File: config.mk
export PLATFORM = asap7
export DESIGN_NAME = cpu_convert_unit
export DESIGN_NICKNAME = d
export VERILOG_FILES = /design/src/rtl/cpu_convert_unit.sv
export SDC_FILE = /design/constraint.sdc
export NUM_CORES = 1
export LEC_CHECK = 0
export BUFFER_PORTS_ARGS = -buffer_cell BUFx2_ASAP7_75t_R
export CAP_MARGIN = 20
export CORE_MARGIN = 1
export CORE_UTILIZATION = 30
export CORNER = BC
export CTS_CLUSTER_DIAMETER = 50
export DETAILED_ROUTE_END_ITERATION = 8
export HOLD_SLACK_MARGIN = 15.0
export PLACE_DENSITY = 0.45
export SLEW_MARGIN = 20
export SYNTH_ARGS = -nofsm -noshare
export SYNTH_HDL_FRONTEND = slang
export SYNTH_SLANG_ARGS = --single-unit
File: constraint.sdc
# times in ps, capacitances in fF
create_clock -name clk -period 1100 [get_ports clk]
set_input_delay 0 -clock clk [delete_from_list [all_inputs] [get_ports clk]]
set_output_delay 0 -clock clk [all_outputs]
set_load 10 [all_outputs]
File: src/rtl/cpu_convert_unit.sv
// ============================================================================
// cpu_convert_unit
// ----------------------------------------------------------------------------
// Multi-cycle WebAssembly numeric conversion unit for the stack CPU.
// Handles i32.wrap_i64, i64.extend_i32_s/u, the four reinterpret ops
// (i32<->f32, i64<->f64) and the eight float->int truncations. One op is
// accepted through a valid/ready handshake; the result (or a trap code) is
// held on the output side until the consumer takes it.
//
// Ports
//   clk          clock, all state updates on posedge
//   reset        synchronous, active-high
//   in_valid     op + operand presented by the execute stage
//   in_ready     unit idle and holding no result
//   in_opcode    wasm opcode 0xA7-0xB1 or 0xBC-0xBF
//   in_operand   operand bits; 32-bit operands live in [31:0]
//   out_valid    result or trap available, held until out_ready
//   out_ready    consumer takes the result
//   result       result bits; 32-bit results zero-extended
//   result_type  i32/i64/f32/f64 tag of the result
//   trap         trap code (0 = none), valid with out_valid
//
// Parameters
//   HAS_FPU      0: every float-typed op traps NO_FPU
//   USE_64B      0: any op touching an i64/f64 value traps NO_64B
//   SHIFT_STEP   mantissa shift distance per SHIFT cycle (1, 2, 4 or 8)
// ============================================================================
module cpu_convert_unit #(
    parameter bit HAS_FPU    = 1'b1,
    parameter bit USE_64B    = 1'b1,
    parameter int SHIFT_STEP = 1
) (
    input  logic        clk,
    input  logic        reset,
    input  logic        in_valid,
    output logic        in_ready,
    input  logic [7:0]  in_opcode,
    input  logic [63:0] in_operand,
    output logic        out_valid,
    input  logic        out_ready,
    output logic [63:0] result,
    output logic [1:0]  result_type,
    output logic [3:0]  trap
);

    // Value-type and trap encodings shared with the rest of the CPU (cpu.vh).
    localparam logic [1:0] T_I32 = 2'd0;
    localparam logic [1:0] T_I64 = 2'd1;
    localparam logic [1:0] T_F32 = 2'd2;
    localparam logic [1:0] T_F64 = 2'd3;

    localparam logic [3:0] TRAP_NONE               = 4'd0;
    localparam logic [3:0] TRAP_INVALID_OPCODE     = 4'd1;
    localparam logic [3:0] TRAP_INTEGER_OVERFLOW   = 4'd2;
    localparam logic [3:0] TRAP_INVALID_CONVERSION = 4'd3;
    localparam logic [3:0] TRAP_NO_FPU             = 4'd4;
    localparam logic [3:0] TRAP_NO_64B             = 4'd5;

    localparam logic [2:0] S_IDLE  = 3'd0;
    localparam logic [2:0] S_EXEC  = 3'd1;
    localparam logic [2:0] S_CHECK = 3'd2;
    localparam logic [2:0] S_SHIFT = 3'd3;
    localparam logic [2:0] S_DONE  = 3'd4;

    localparam logic [6:0] STEP = 7'(SHIFT_STEP);

    typedef struct packed {
        logic       legal;
        logic       uses_64;
        logic       uses_fpu;
        logic       is_trunc;
        logic [1:0] dst_type;
    } op_info_t;

    function automatic op_info_t decode_op(input logic [7:0] op);
        op_info_t d;
        d = '{legal: 1'b0, uses_64: 1'b0, uses_fpu: 1'b0, is_trunc: 1'b0, dst_type: T_I32};
        case (op)
            8'hA7:               d = '{1'b1, 1'b1, 1'b0, 1'b0, T_I32};
            8'hA8, 8'hA9:        d = '{1'b1, 1'b0, 1'b1, 1'b1, T_I32};
            8'hAA, 8'hAB:        d = '{1'b1, 1'b1, 1'b1, 1'b1, T_I32};
            8'hAC, 8'hAD:        d = '{1'b1, 1'b1, 1'b0, 1'b0, T_I64};
            8'hAE, 8'hAF,
            8'hB0, 8'hB1:        d = '{1'b1, 1'b1, 1'b1, 1'b1, T_I64};
            8'hBC:               d = '{1'b1, 1'b0, 1'b1, 1'b0, T_I32};
            8'hBD:               d = '{1'b1, 1'b1, 1'b1, 1'b0, T_I64};
            8'hBE:               d = '{1'b1, 1'b0, 1'b1, 1'b0, T_F32};
            8'hBF:               d = '{1'b1, 1'b1, 1'b1, 1'b0, T_F64};
            default:             d = '{1'b0, 1'b0, 1'b0, 1'b0, T_I32};
        endcase
        return d;
    endfunction

    // Apply the sign and narrow to the destination width (i32 results are
    // zero-extended into the upper word).
    function automatic logic [63:0] finalize(input logic [63:0] mag, input logic neg,
                                             input logic wide);
        logic [63:0] v;
        v = neg ? (~mag + 64'd1) : mag;
        return wide ? v : {32'd0, v[31:0]};
    endfunction

    // ------------------------------------------------------------------------
    // State
    // ------------------------------------------------------------------------
    logic [2:0]  state_q,   state_d;
    logic [63:0] result_q,  result_d;
    logic [1:0]  rtype_q,   rtype_d;
    logic [3:0]  trap_q,    trap_d;
    logic [7:0]  opcode_q,  opcode_d;
    logic [63:0] operand_q, operand_d;
    logic [3:0]  pretrap_q, pretrap_d;
    logic [1:0]  dst_q,     dst_d;
    logic [63:0] mag_q,     mag_d;
    logic [6:0]  rem_q,     rem_d;

    // ------------------------------------------------------------------------
    // Accept-time decode: structural traps resolved before any datapath work
    // ------------------------------------------------------------------------
    op_info_t   in_info;
    logic [3:0] in_pretrap;

    always_comb begin
        in_info = decode_op(in_opcode);
        if (!in_info.legal)                       in_pretrap = TRAP_INVALID_OPCODE;
        else if (in_info.uses_64  && !USE_64B)    in_pretrap = TRAP_NO_64B;
        else if (in_info.uses_fpu && !HAS_FPU)    in_pretrap = TRAP_NO_FPU;
        else                                      in_pretrap = TRAP_NONE;
    end

    // ------------------------------------------------------------------------
    // Float classification of the latched operand (used in CHECK and SHIFT)
    // ------------------------------------------------------------------------
    logic               src_f64, dst64, is_unsigned;
    logic               f_sign, exp_ones, mant_zero;
    logic [12:0]        exp_raw;
    logic signed [12:0] bias, exp_e, n_bits, m_val;
    logic [63:0]        sig;
    logic               is_nan, is_inf, is_small, is_ovf, shift_left;
    logic [6:0]         shift_cnt;

    always_comb begin
        src_f64     = (opcode_q == 8'hAA) || (opcode_q == 8'hAB) ||
                      (opcode_q == 8'hB0) || (opcode_q == 8'hB1);
        dst64       = (opcode_q >= 8'hAE);
        is_unsigned = opcode_q[0];

        if (src_f64) begin
            f_sign    = operand_q[63];
            exp_raw   = {2'b00, operand_q[62:52]};
            exp_ones  = &operand_q[62:52];
            mant_zero = (operand_q[51:0] == 52'd0);
            sig       = {11'd0, 1'b1, operand_q[51:0]};
            bias      = 13'sd1023;
            m_val     = 13'sd52;
        end else begin
            f_sign    = operand_q[31];
            exp_raw   = {5'b00000, operand_q[30:23]};
            exp_ones  = &operand_q[30:23];
            mant_zero = (operand_q[22:0] == 23'd0);
            sig       = {40'd0, 1'b1, operand_q[22:0]};
            bias      = 13'sd127;
            m_val     = 13'sd23;
        end

        exp_e    = $signed(exp_raw) - bias;
        n_bits   = dst64 ? 13'sd64 : 13'sd32;
        is_nan   = exp_ones && !mant_zero;
        is_inf   = exp_ones && mant_zero;
        is_small = (exp_e < 13'sd0);

        // Only -2^(N-1) itself survives at E == N-1 on the signed side; on
        // the unsigned side any negative value with E >= 0 is at most -1.0.
        if (is_unsigned)
            is_ovf = (exp_e >= n_bits) || f_sign;
        else
            is_ovf = (exp_e >= n_bits - 13'sd1) &&
                     !(f_sign && (exp_e == n_bits - 13'sd1) && mant_zero);

        // Meaningful only on the in-range path, where 0 <= E <= 63.
        shift_left = (exp_e > m_val);
        shift_cnt  = shift_left ? (exp_e[6:0] - m_val[6:0]) : (m_val[6:0] - exp_e[6:0]);
    end

    // ------------------------------------------------------------------------
    // Shifter: moves at most STEP bits per cycle, the last step may be short
    // ------------------------------------------------------------------------
    logic [6:0]  step;
    logic [63:0] mag_shifted;
    logic [6:0]  rem_left;

    always_comb begin
        step        = (rem_q > STEP) ? STEP : rem_q;
        mag_shifted = shift_left ? (mag_q << step) : (mag_q >> step);
        rem_left    = rem_q - step;
    end

    // ------------------------------------------------------------------------
    // Next-state logic
    // ------------------------------------------------------------------------
    // NOTE: every signal assigned below gets a default first so no path can
    // leave one unassigned and infer a latch.
    always_comb begin
        state_d   = state_q;
        result_d  = result_q;
        rtype_d   = rtype_q;
        trap_d    = trap_q;
        opcode_d  = opcode_q;
        operand_d = operand_q;
        pretrap_d = pretrap_q;
        dst_d     = dst_q;
        mag_d     = mag_q;
        rem_d     = rem_q;

        case (state_q)
            S_IDLE: begin
                if (in_valid) begin
                    opcode_d  = in_opcode;
                    operand_d = in_operand;
                    pretrap_d = in_pretrap;
                    dst_d     = in_info.dst_type;
                    state_d   = (in_pretrap != TRAP_NONE || !in_info.is_trunc) ? S_EXEC
                                                                              : S_CHECK;
                end
            end

            S_EXEC: begin
                rtype_d = dst_q;
                trap_d  = pretrap_q;
                if (pretrap_q != TRAP_NONE) begin
                    result_d = 64'd0;
                end else begin
                    case (opcode_q)
                        8'hA7, 8'hBC, 8'hBE: result_d = {32'd0, operand_q[31:0]};
                        8'hAC:               result_d = {{32{operand_q[31]}}, operand_q[31:0]};
                        8'hAD:               result_d = {32'd0, operand_q[31:0]};
                        default:             result_d = operand_q;
                    endcase
                end
                state_d = S_DONE;
            end

            S_CHECK: begin
                rtype_d = dst_q;
                if (is_nan) begin
                    result_d = 64'd0;
                    trap_d   = TRAP_INVALID_CONVERSION;
                    state_d  = S_DONE;
                end else if (is_inf || (!is_small && is_ovf)) begin
                    result_d = 64'd0;
                    trap_d   = TRAP_INTEGER_OVERFLOW;
                    state_d  = S_DONE;
                end else if (is_small) begin
                    result_d = 64'd0;
                    trap_d   = TRAP_NONE;
                    state_d  = S_DONE;
                end else if (shift_cnt == 7'd0) begin
                    result_d = finalize(sig, f_sign, dst64);
                    trap_d   = TRAP_NONE;
                    state_d  = S_DONE;
                end else begin
                    mag_d   = sig;
                    rem_d   = shift_cnt;
                    state_d = S_SHIFT;
                end
            end

            S_SHIFT: begin
                mag_d = mag_shifted;
                rem_d = rem_left;
                if (rem_left == 7'd0) begin
                    result_d = finalize(mag_shifted, f_sign, dst64);
                    trap_d   = TRAP_NONE;
                    state_d  = S_DONE;
                end
            end

            S_DONE: begin
                if (out_ready) state_d = S_IDLE;
            end

            default: state_d = S_IDLE;
        endcase
    end

    // ------------------------------------------------------------------------
    // Registers
    // ------------------------------------------------------------------------
    // NOTE: sequential state uses non-blocking assignments so every register
    // samples the pre-edge value of every other register.
    always_ff @(posedge clk) begin
        if (reset) begin
            state_q  <= S_IDLE;
            result_q <= 64'd0;
            rtype_q  <= T_I32;
            trap_q   <= TRAP_NONE;
        end else begin
            state_q  <= state_d;
            result_q <= result_d;
            rtype_q  <= rtype_d;
            trap_q   <= trap_d;
        end
    end

    // NOTE: the working datapath is deliberately left out of reset; it is
    // always written at accept or in CHECK before anything reads it.
    always_ff @(posedge clk) begin
        opcode_q  <= opcode_d;
        operand_q <= operand_d;
        pretrap_q <= pretrap_d;
        dst_q     <= dst_d;
        mag_q     <= mag_d;
        rem_q     <= rem_d;
    end

    assign in_ready    = (state_q == S_IDLE);
    assign out_valid   = (state_q == S_DONE);
    assign result      = result_q;
    assign result_type = rtype_q;
    assign trap        = trap_q;

endmodule
==> run metrics, run 1 <==
Min Clock Period, post-route 770 ps; post-synth top area share 23.1%; Worst VDD drop 2.77 mV; final hold violation count 0; Total Neg Setup Slack 0 ps; fin crit share 70.0%; via count 25800; CP Class flop to flop; status complete, no violations; clock slew at reported path FFs 14 ps; Crit path arrival time 834 ps; placed insts 2578; Starting Density 30.3%; max cap viols 0; hold slack 24.5 ps; Worst EP required 1164 ps; Final Skew 8.76 ps; drt first pass iters 4; DR DRC count 0; most common cell after layout, fill and taps aside BUFx2; CP cell instances INVx2 -> OR4x1 -> AO21x2 -> BUFx3 -> OR3x1 -> AO22x2 -> BUFx3 -> OR3x1 -> AO22x1 -> XNOR2x2 -> OR4x1 -> AND2x2 -> BUFx6f -> AO221x1 -> AO21x1 -> OA211x2; Die ar. 0.00104 mm^2; P_leak 205 nW; Worst Setup End Kind flop; gr ovfl total 0; flops & latches, synth 217; commonest cells after routing, fill and taps aside 672 x BUFx2, 246 x AO21x1, 217 x DFFHQNx1, 174 x INVx1, 136 x OA211x2; Routed Antenna Nets 0; number of global-route vias before repair 23000; Register-to-Register Path Depth 16; pin count of the biggest net entering global routing 69; crit start category flop; Hold Crit Class input pin to flop; wire length per cell 3.15 um; CTS tree done; CP peak stage delay 88 ps; Crit Path Max Fanout 67; Ys Warns 1; IO Pins 148; max frequency 1300 MHz; area grow syn2layout 18.4%; post-synthesis sequential area ratio 23.1%; critical path depth 16; CTS Hold Buffers Added 521; port buffer count 145; hold depth 6; first-pass GRT wire length 14100 um; top cells by area, synth DFFHQNx1 23%, AO21x1 7.9%, OA211x2 5.8%; total core area 905 um^2; Die H 32.2 um; CP top delay family simple AND/OR/NAND/NOR gates; number of antenna diodes 0; DRT Wirelength 9860 um; Critical Path Slowest Stage Cell OR3x1; clock buffer count from CTS 15; Synth area leader DFFHQNx1; Yosys cell types 49; worst-margin pin slew 249 ps; Cell Area, Synth 274 um^2; # resized after CTS 0; Slew HR 22.3%; GPL Wtd Cong 0.597; Skew-Pair Late Insertion Delay 69 ps; fill count 4445; Avg Cell Area, Syn 0.117 um^2; # rows 111; H-tree Lvls 1; chip width 32.2 um; Pwr Total 3.32 mW; clk sinks 217; WP buf/inv 4; pwr dens 10200 mW/mm^2; cells after synthesis 2350; Via density 8.24; Initial DRC Count 544; Detailed Place HPWL 6900 um; Post-CTS Repair Setup Buffers 0; endpoints failing setup 0; Non-Filler Instances 3130; maximum root-to-sink buffer count 3; max-slew violations 0; RSZ-0062 raised after global routing no; fin nets 2921; Tot GR Track Use 11.0%; Root Driver BUFx8; share of layout cells above drive strength 1 46.5%
-- worst min-delay path, delay by kind of cell --
kind	cells	cell delay, ps
buffers and inverters	4	68
and+or+nand+nor	1	20
AOI/OAI and AO/OA	1	12
-- power breakdown --
group          switching (mW)  leakage, nW  internal (mW)
registers               0.209         34.2          0.542
clock network           0.126         5.14          0.121
logic                    1.23          165           1.09
total                    1.56          205           1.76
-- cells by family after synthesis --
family / after synthesis / share of synthesized area (%)
compound gates: 850 / 35.9
simple gates: 800 / 27.2
buf+inv: 397 / 8.82
flops: 217 / 23.1
xor+xnor: 84 / 4.95
fa+ha+maj: 1 / 0.0479
other cells: 1 / 0.0160
-- area by class of cell --
class	instances	area (um^2)	share of cell area, %
clock inverter	7	1.37	0.423
tap	278	8.11	2.50
timing repair buffer	696	52.4	16.1
multi-input combinational	1735	187	57.6
clock buffer	17	4.56	1.41
tie	2	0.0875	0.0270
sequential	217	63.3	19.5
inverter	178	7.84	2.42
-- synthesized netlist by cell type (all sizes together) --
master	number
AND2	83
AND3	101
AND4	55
AND5	9
AO21	248
AO211	3
AO22	14
AO221	27
AO222	10
AO31	3
AO32	29
AOI21	68
AOI211	16
AOI22	5
AOI221	9
BUF	219
DFFHQN	217
INV	178
MAJ	1
NAND2	129
NAND3	8
NOR2	115
NOR3	15
OA21	124
OA211	136
OA22	35
OA221	1
OA222	4
OA31	20
OA33	3
OAI21	77
OAI22	18
OR2	87
OR3	120
OR4	55
OR5	23
TIELO	1
XNOR2	65
XOR2	19
-- registers in the layout, summed over array words and instances (netlist names) --
signal	flops
state_q	3
pretrap_q	1
result	64
opcode_q	8
dst_q	2
operand_q	64
rem_q	7
trap	2
result_type	2
mag_q	64
-- per-layer routing --
layer / track usage, % / wire length (um) / up-vias
M7: 0 / 0 / -
M5: 1.74 / 218 / 0
M4: 2.60 / 825 / 145
M6: 0 / 0 / 0
M2: 25.5 / 3890 / 14600
M1: - / - / 9480
M3: 23.3 / 4930 / 1546
-- metrics by stage --
stage	setup WS [ps]	area [um^2]	util, %
floorplan	587	274	-
global placement	382	278	30.7
detailed placement	380	279	30.9
CTS	380	323	35.7
global route	339	324	35.8
finish	330	324	35.8
-- worst paths after layout --
check	from	endpoint	slack (ps)
min reg2reg	mag_q[63]$_SDFFCE_PN0P_	mag_q[63]$_SDFFCE_PN0P_	39
min	in_valid	opcode_q[0]$_DFFE_PP_	24
max	opcode_q[2]$_DFFE_PP_	result[46]$_SDFFE_PP0P_	330
max reg2reg	opcode_q[2]$_DFFE_PP_	result[46]$_SDFFE_PP0P_	330
Power figures use the tool's default switching activity.
==> run 2, diff against run 1 <==
ABC_AREA = 1   (was unset)
PLACE_DENSITY = 0.46   (was 0.45)
clock period = 660 ps   (was 1100 ps; I/O delays follow)
==> run 2 against run 1 <==
Net effect:
- die area grew 16%
- non-clock buffer count decreased by 42
- area after synthesis grew 17%
- first-iteration DRC count shrank 23%
- power grew 93%
- routed wire length is 6.3% higher
- via count rose by 7.1%
- flip-flop and latch count is the same
- global-route usage is 0.78 points lower
==> run metrics, run 2 <==
Yosys cell types 42; fin nets 3663; Skew-Pair Late Insertion Delay 71 ps; asr flop ratio synth 0%; most frequent cell after synthesis NOR2x1; GPL Wtd Cong 0.608; Total Neg Setup Slack 0 ps; Final Util 35.2%; Top FF cell, synth DFFHQNx1; drt first pass iters 4; RSZ-0062 raised after global routing no; Die H 34.6 um; number of global-route vias before repair 24700; Slew HR 32.4%; Post-CTS Repair Setup Buffers 0; max-slew violations 0; port buffer count 145; flops & latches, synth 217; CTS tree done; DRT Wirelength 10500 um; Non-Filler Instances 3898; placed insts 3414; wire length per cell 2.69 um; Pwr Total 6.42 mW; Worst EP required 717 ps; Synth area leader DFFHQNx1; clock buffer count from CTS 16; Critical Path Slowest Stage Cell DFFHQNx1; Detailed Place HPWL 8120 um; Worst VDD drop 4.17 mV; Final Skew 10.3 ps; chip width 34.6 um; PnR worst setup slack 36.2 ps; Post-synth top cells 553 x NOR2x1, 486 x NAND2x1, 455 x AO21x1; post-route cell area 371 um^2; Via density 7.09; Ys Warns 1; Avg Cell Area, Syn 0.103 um^2; H-tree Lvls 1; top cells by area, synth DFFHQNx1 20%, NOR2x1 15%, NAND2x1 13%; Root Driver BUFx8; Cell Area, Synth 319 um^2; DR DRC count 0; max cap viols 0; fill count 5534; post-synthesis sequential area ratio 19.8%; # resized after CTS 0; status complete, no violations; clk sinks 217; combined area of the multi-input logic cells 224 um^2; share of layout cells above drive strength 1 25.2%; Initial DRC Count 418; most common cell after layout, fill and taps aside BUFx2; worst-margin pin slew 216 ps; crit start category flop; Crit Path Max Fanout 19; commonest cells after routing, fill and taps aside 602 x BUFx2, 552 x NOR2x1, 485 x NAND2x1, 455 x AO21x1, 405 x INVx1; Die ar. 0.00120 mm^2; Crit path arrival time 681 ps; Hold Crit Class input pin to flop; # rows 120; Post-Place Cell Area 331 um^2; fin crit share 94.5%; area grow syn2layout 16.2%; clock slew at reported path FFs 21 ps; via count 27600; Starting Density 30.3%; max frequency 1600 MHz; Worst Setup End Kind flop; pin count of the biggest net entering global routing 73; Routed Antenna Nets 0; IO Pins 148; maximum root-to-sink buffer count 3; gr ovfl total 0; number of antenna diodes 0; endpoints failing setup 0; cells after synthesis 3091; Min Clock Period, post-route 624 ps; final hold violation count 0; pwr dens 17300 mW/mm^2; CP peak stage delay 64 ps; CTS Hold Buffers Added 456; hold slack 19.2 ps; P_leak 237 nW; Tot GR Track Use 10.2%; first-pass GRT wire length 15000 um; CP Class flop to flop; pre-CTS setup slack 50.1 ps; area taken by flip-flops and latches 63.3 um^2; total core area 0.00106 mm^2; post-synth top area share 19.8%
run 2: changes by cell type after synthesis, moves of 47 or more:
cell	previous run	this run
INVx1	174	407
AO21x1	246	455
OA21x2	124	41
OR4x1	54	6
NOR2x1	114	553
OR2x2	87	3
NAND2x1	129	486
XNOR2x2	59	9
OR3x1	120	1
OA211x2	136	6
BUFx2	210	152
XOR2x2	19	66
AOI21x1	68	140
run 2: where the power goes:
part / internal, mW / leakage, nW / switching (mW)
combinational: 1.78 / 195 / 2.95
clock: 0.294 / 7.05 / 0.214
sequential: 0.916 / 34.7 / 0.261
run 2: path summary, 6_finish.rpt:
check                           slack, ps  cells past startpoint              startpoint                      end
worst max-delay path                   36                     28   opcode_q[3]$_DFFE_PP_  result[59]$_SDFFE_PP0P_
worst min-delay path                   19                      8                   reset   result[1]$_SDFFE_PP0P_
worst max register to register         36                     28   opcode_q[3]$_DFFE_PP_  result[59]$_SDFFE_PP0P_
worst min register to register         36                      1  result[0]$_SDFFE_PP0P_   result[0]$_SDFFE_PP0P_
run 2: area by class of cell:
| type | count | share of cell area, % |
|---|---|---|
| clock buffers | 24 | 1.83 |
| clock inverters | 4 | 0.102 |
| inverters | 415 | 4.93 |
| multi-input cells | 2281 | 60.4 |
| flip-flops and latches | 217 | 17.0 |
| well taps | 301 | 2.36 |
| tie cells | 2 | 0.0236 |
| repair buffers | 654 | 13.3 |
run 2: cells by family after synthesis:
kind of cell / share of synthesized area (%)
buffers and inverters: 10.1
AND/OR/NAND/NOR: 39.7
other: 0.0137
AO/OA/AOI/OAI: 26.3
flip-flops: 19.8
XOR/XNOR: 4.04
run 2: critical path, delay by kind of cell (launching register included):
kind	cells	cell delay, ps
and+or+nand+nor	14	278
DFF	1	64
AOI/OAI and AO/OA	7	126
buffers and inverters	7	110
run 2: per-layer routing:
layer  vias to the layer above  wire length, um  track usage, %
M1                       10900                -               -
M2                       15400             4550            25.3
M3                        1214             5040            21.0
M4                         146              672            1.81
M5                           0              219            1.39
M6                           0                0               0
M7                           -                0               0
==> run 3, diff against run 2 <==
CORE_UTILIZATION = 50   (was 30)
PLACE_DENSITY = 0.69   (was 0.46)
==> run 3 against run 2 <==
Net effect:
- count of clock-buffer cells in the layout decreased by 4
- first-iteration DRC count is 9.3% higher
- critical path depth is 4 lower
- hold slack better by 0.16 ps
- core utilization increased by 23 points
- clock skew fell by 3.6 ps
- largest cell class unchanged
==> run metrics, run 3 (same netlist as run 2, synthesis figures left out) <==
worst-margin pin slew 252 ps; combinational fraction of design power 74.6%; Reg power frac 18.4%; clock slew at reported path FFs 14 ps; port buffer count 145; total core area 633 um^2; DRT Wirelength 9400 um; CP Class flop to flop; Crit path arrival time 693 ps; hold slack 19.4 ps; IO Pins 148; fin crit share 97.2%; endpoints failing setup 0; Critical Path Slowest Stage Cell DFFHQNx1; Initial DRC Count 457; Worst Setup End Kind flop; pin count of the biggest net entering global routing 123; hold path startpoint in_operand[7]; CP peak stage delay 64 ps; maximum root-to-sink buffer count 3; max cap viols 0; Crit Path Max Fanout 108; status complete, no violations; Total Neg Setup Slack 0 ps; Hold Crit Class input pin to flop; RSZ-0062 raised after global routing no; clk sinks 217; clock buffer count from CTS 15; # resized after CTS 0; gr ovfl total 0; Slew HR 21.2%; beginning of the critical path opcode_q[3]$_DFFE_PP_; r2r startpoint opcode_q[3]$_DFFE_PP_; Worst VDD drop 6.49 mV; GPL Wtd Cong 0.659; Die H 27.3 um; Via density 7.47; sw power 3.41 mW; commonest cells after routing, fill and taps aside 594 x BUFx2, 552 x NOR2x1, 485 x NAND2x1, 455 x AO21x1, 405 x INVx1; H-tree Lvls 1; Root Driver BUFx8; most common cell after layout, fill and taps aside BUFx2; Starting Density 50.4%; internal power 2.96 mW; chip width 27.3 um; Detailed Place HPWL 6920 um; wire length per cell 2.47 um; via count 28400; P_leak 235 nW; share of layout cells above drive strength 1 24.7%; Worst EP required 712 ps; hold depth 8; Sw Ratio 53.5%; Worst path most repeated cell OAI21x1; area grow syn2layout 15.1%; # rows 93; Skew-Pair Late Insertion Delay 66 ps; final hold violation count 0; number of global-route vias before repair 25500; number of antenna diodes 0; CP cell instances NAND3x2 -> INVx2 -> NAND2x2 -> NAND2x2 -> OAI21x1 -> NAND2x1 -> NOR2x2 -> NAND2x2 -> INVx2 -> OAI21x1 -> NAND3x1 -> NOR2x1 -> NOR2x1 -> OAI21x1 -> BUFx6f -> NAND2x1 -> AO21x1 -> AOI21x1 -> NAND3x1 -> AOI21x1 -> OAI21x1 -> BUFx24 -> NOR3x1 -> AOI21x1; max frequency 1560 MHz; Clock power frac 7.0%; DR DRC count 0; drt first pass iters 4; pwr dens 17300 mW/mm^2; Min Clock Period, post-route 642 ps; CTS tree done; Routed Antenna Nets 0; max-slew violations 0; Tot GR Track Use 14.8%; first-pass GRT wire length 13900 um; fill count 3237; fin nets 3640; Register-to-Register Path Depth 24; crit start category flop; Final Skew 6.73 ps; Die ar. 744 um^2
==> run 3: cell count changes in the layout (fill, tap and decap cells not counted), moves of 2 or more <==
cell / before / now
BUFx2: 602 / 594
BUFx10: 0 / 2
BUFx6f: 18 / 14
INVx5: 3 / 1
BUFx16f: 14 / 12
BUFx3: 35 / 22
CKINVDCx5p33: 0 / 2
==> run 3: metal layers <==
metal | vias up | track usage (%) | wire (um)
M1 | 10900 | - | -
M4 | 239 | 3.98 | 1220
M2 | 15200 | 33.6 | 3240
M3 | 2122 | 30.8 | 4590
M6 | 2 | 0 | 1
M5 | 4 | 3.35 | 335
M7 | - | 0.0604 | 4
==> run 3: final cells by class <==
class / instances / area [um^2] / share of cell area [%]
multi-input combinational: 2281 / 224 / 61.0
sequential: 217 / 63.3 / 17.2
timing repair buffer: 632 / 48.4 / 13.2
inverter: 415 / 18.3 / 4.98
tap: 233 / 6.79 / 1.85
clock buffer: 20 / 5.42 / 1.48
clock inverter: 5 / 1.18 / 0.321
tie: 2 / 0.0875 / 0.0238
==> run 3: repair_timing <==
item | CTS | global route
setup buffers | 0 | 0
endpoints found under the hold margin | 94 | 0
hold buffers | 447 | 0
==> run 3: worst max-delay path: cells and delay by family (launching register included) <==
kind / cells / cell delay, ps
AOI/OAI and AO/OA: 8 / 145
and+or+nand+nor: 12 / 264
DFF: 1 / 64
buffers and inverters: 4 / 79
==> run 3: path summary, 6_finish.rpt <==
path         slack [ps]                       to
max reg2reg          18  result[48]$_SDFFE_PP0P_
max                  18  result[48]$_SDFFE_PP0P_
min                  19   operand_q[7]$_DFFE_PP_
min reg2reg          37   result[1]$_SDFFE_PP0P_
==> run 3: power by group through the flow <==
stage	logic, mW	clock network, mW	registers [mW]
after floorplan	3.96	0	1.11
after global placement	4.44	0	1.18
after detailed placement	4.46	0	1.19
after CTS	4.66	0.444	1.17
after global routing	4.89	0.459	1.19
final	4.75	0.447	1.17
==> run 3: stage by stage <==
step	std cells	cell area, um^2	power (mW)	utilization, %	setup slack [ps]
floorplan	3092	319	5.08	-	150
global placement	3331	328	5.62	51.8	62.6
detailed placement	3331	328	5.65	51.8	56.4
CTS	3803	367	6.28	58.0	51.4
global route	3805	368	6.53	58.0	7.22
finish	3805	368	6.37	58.0	18.3
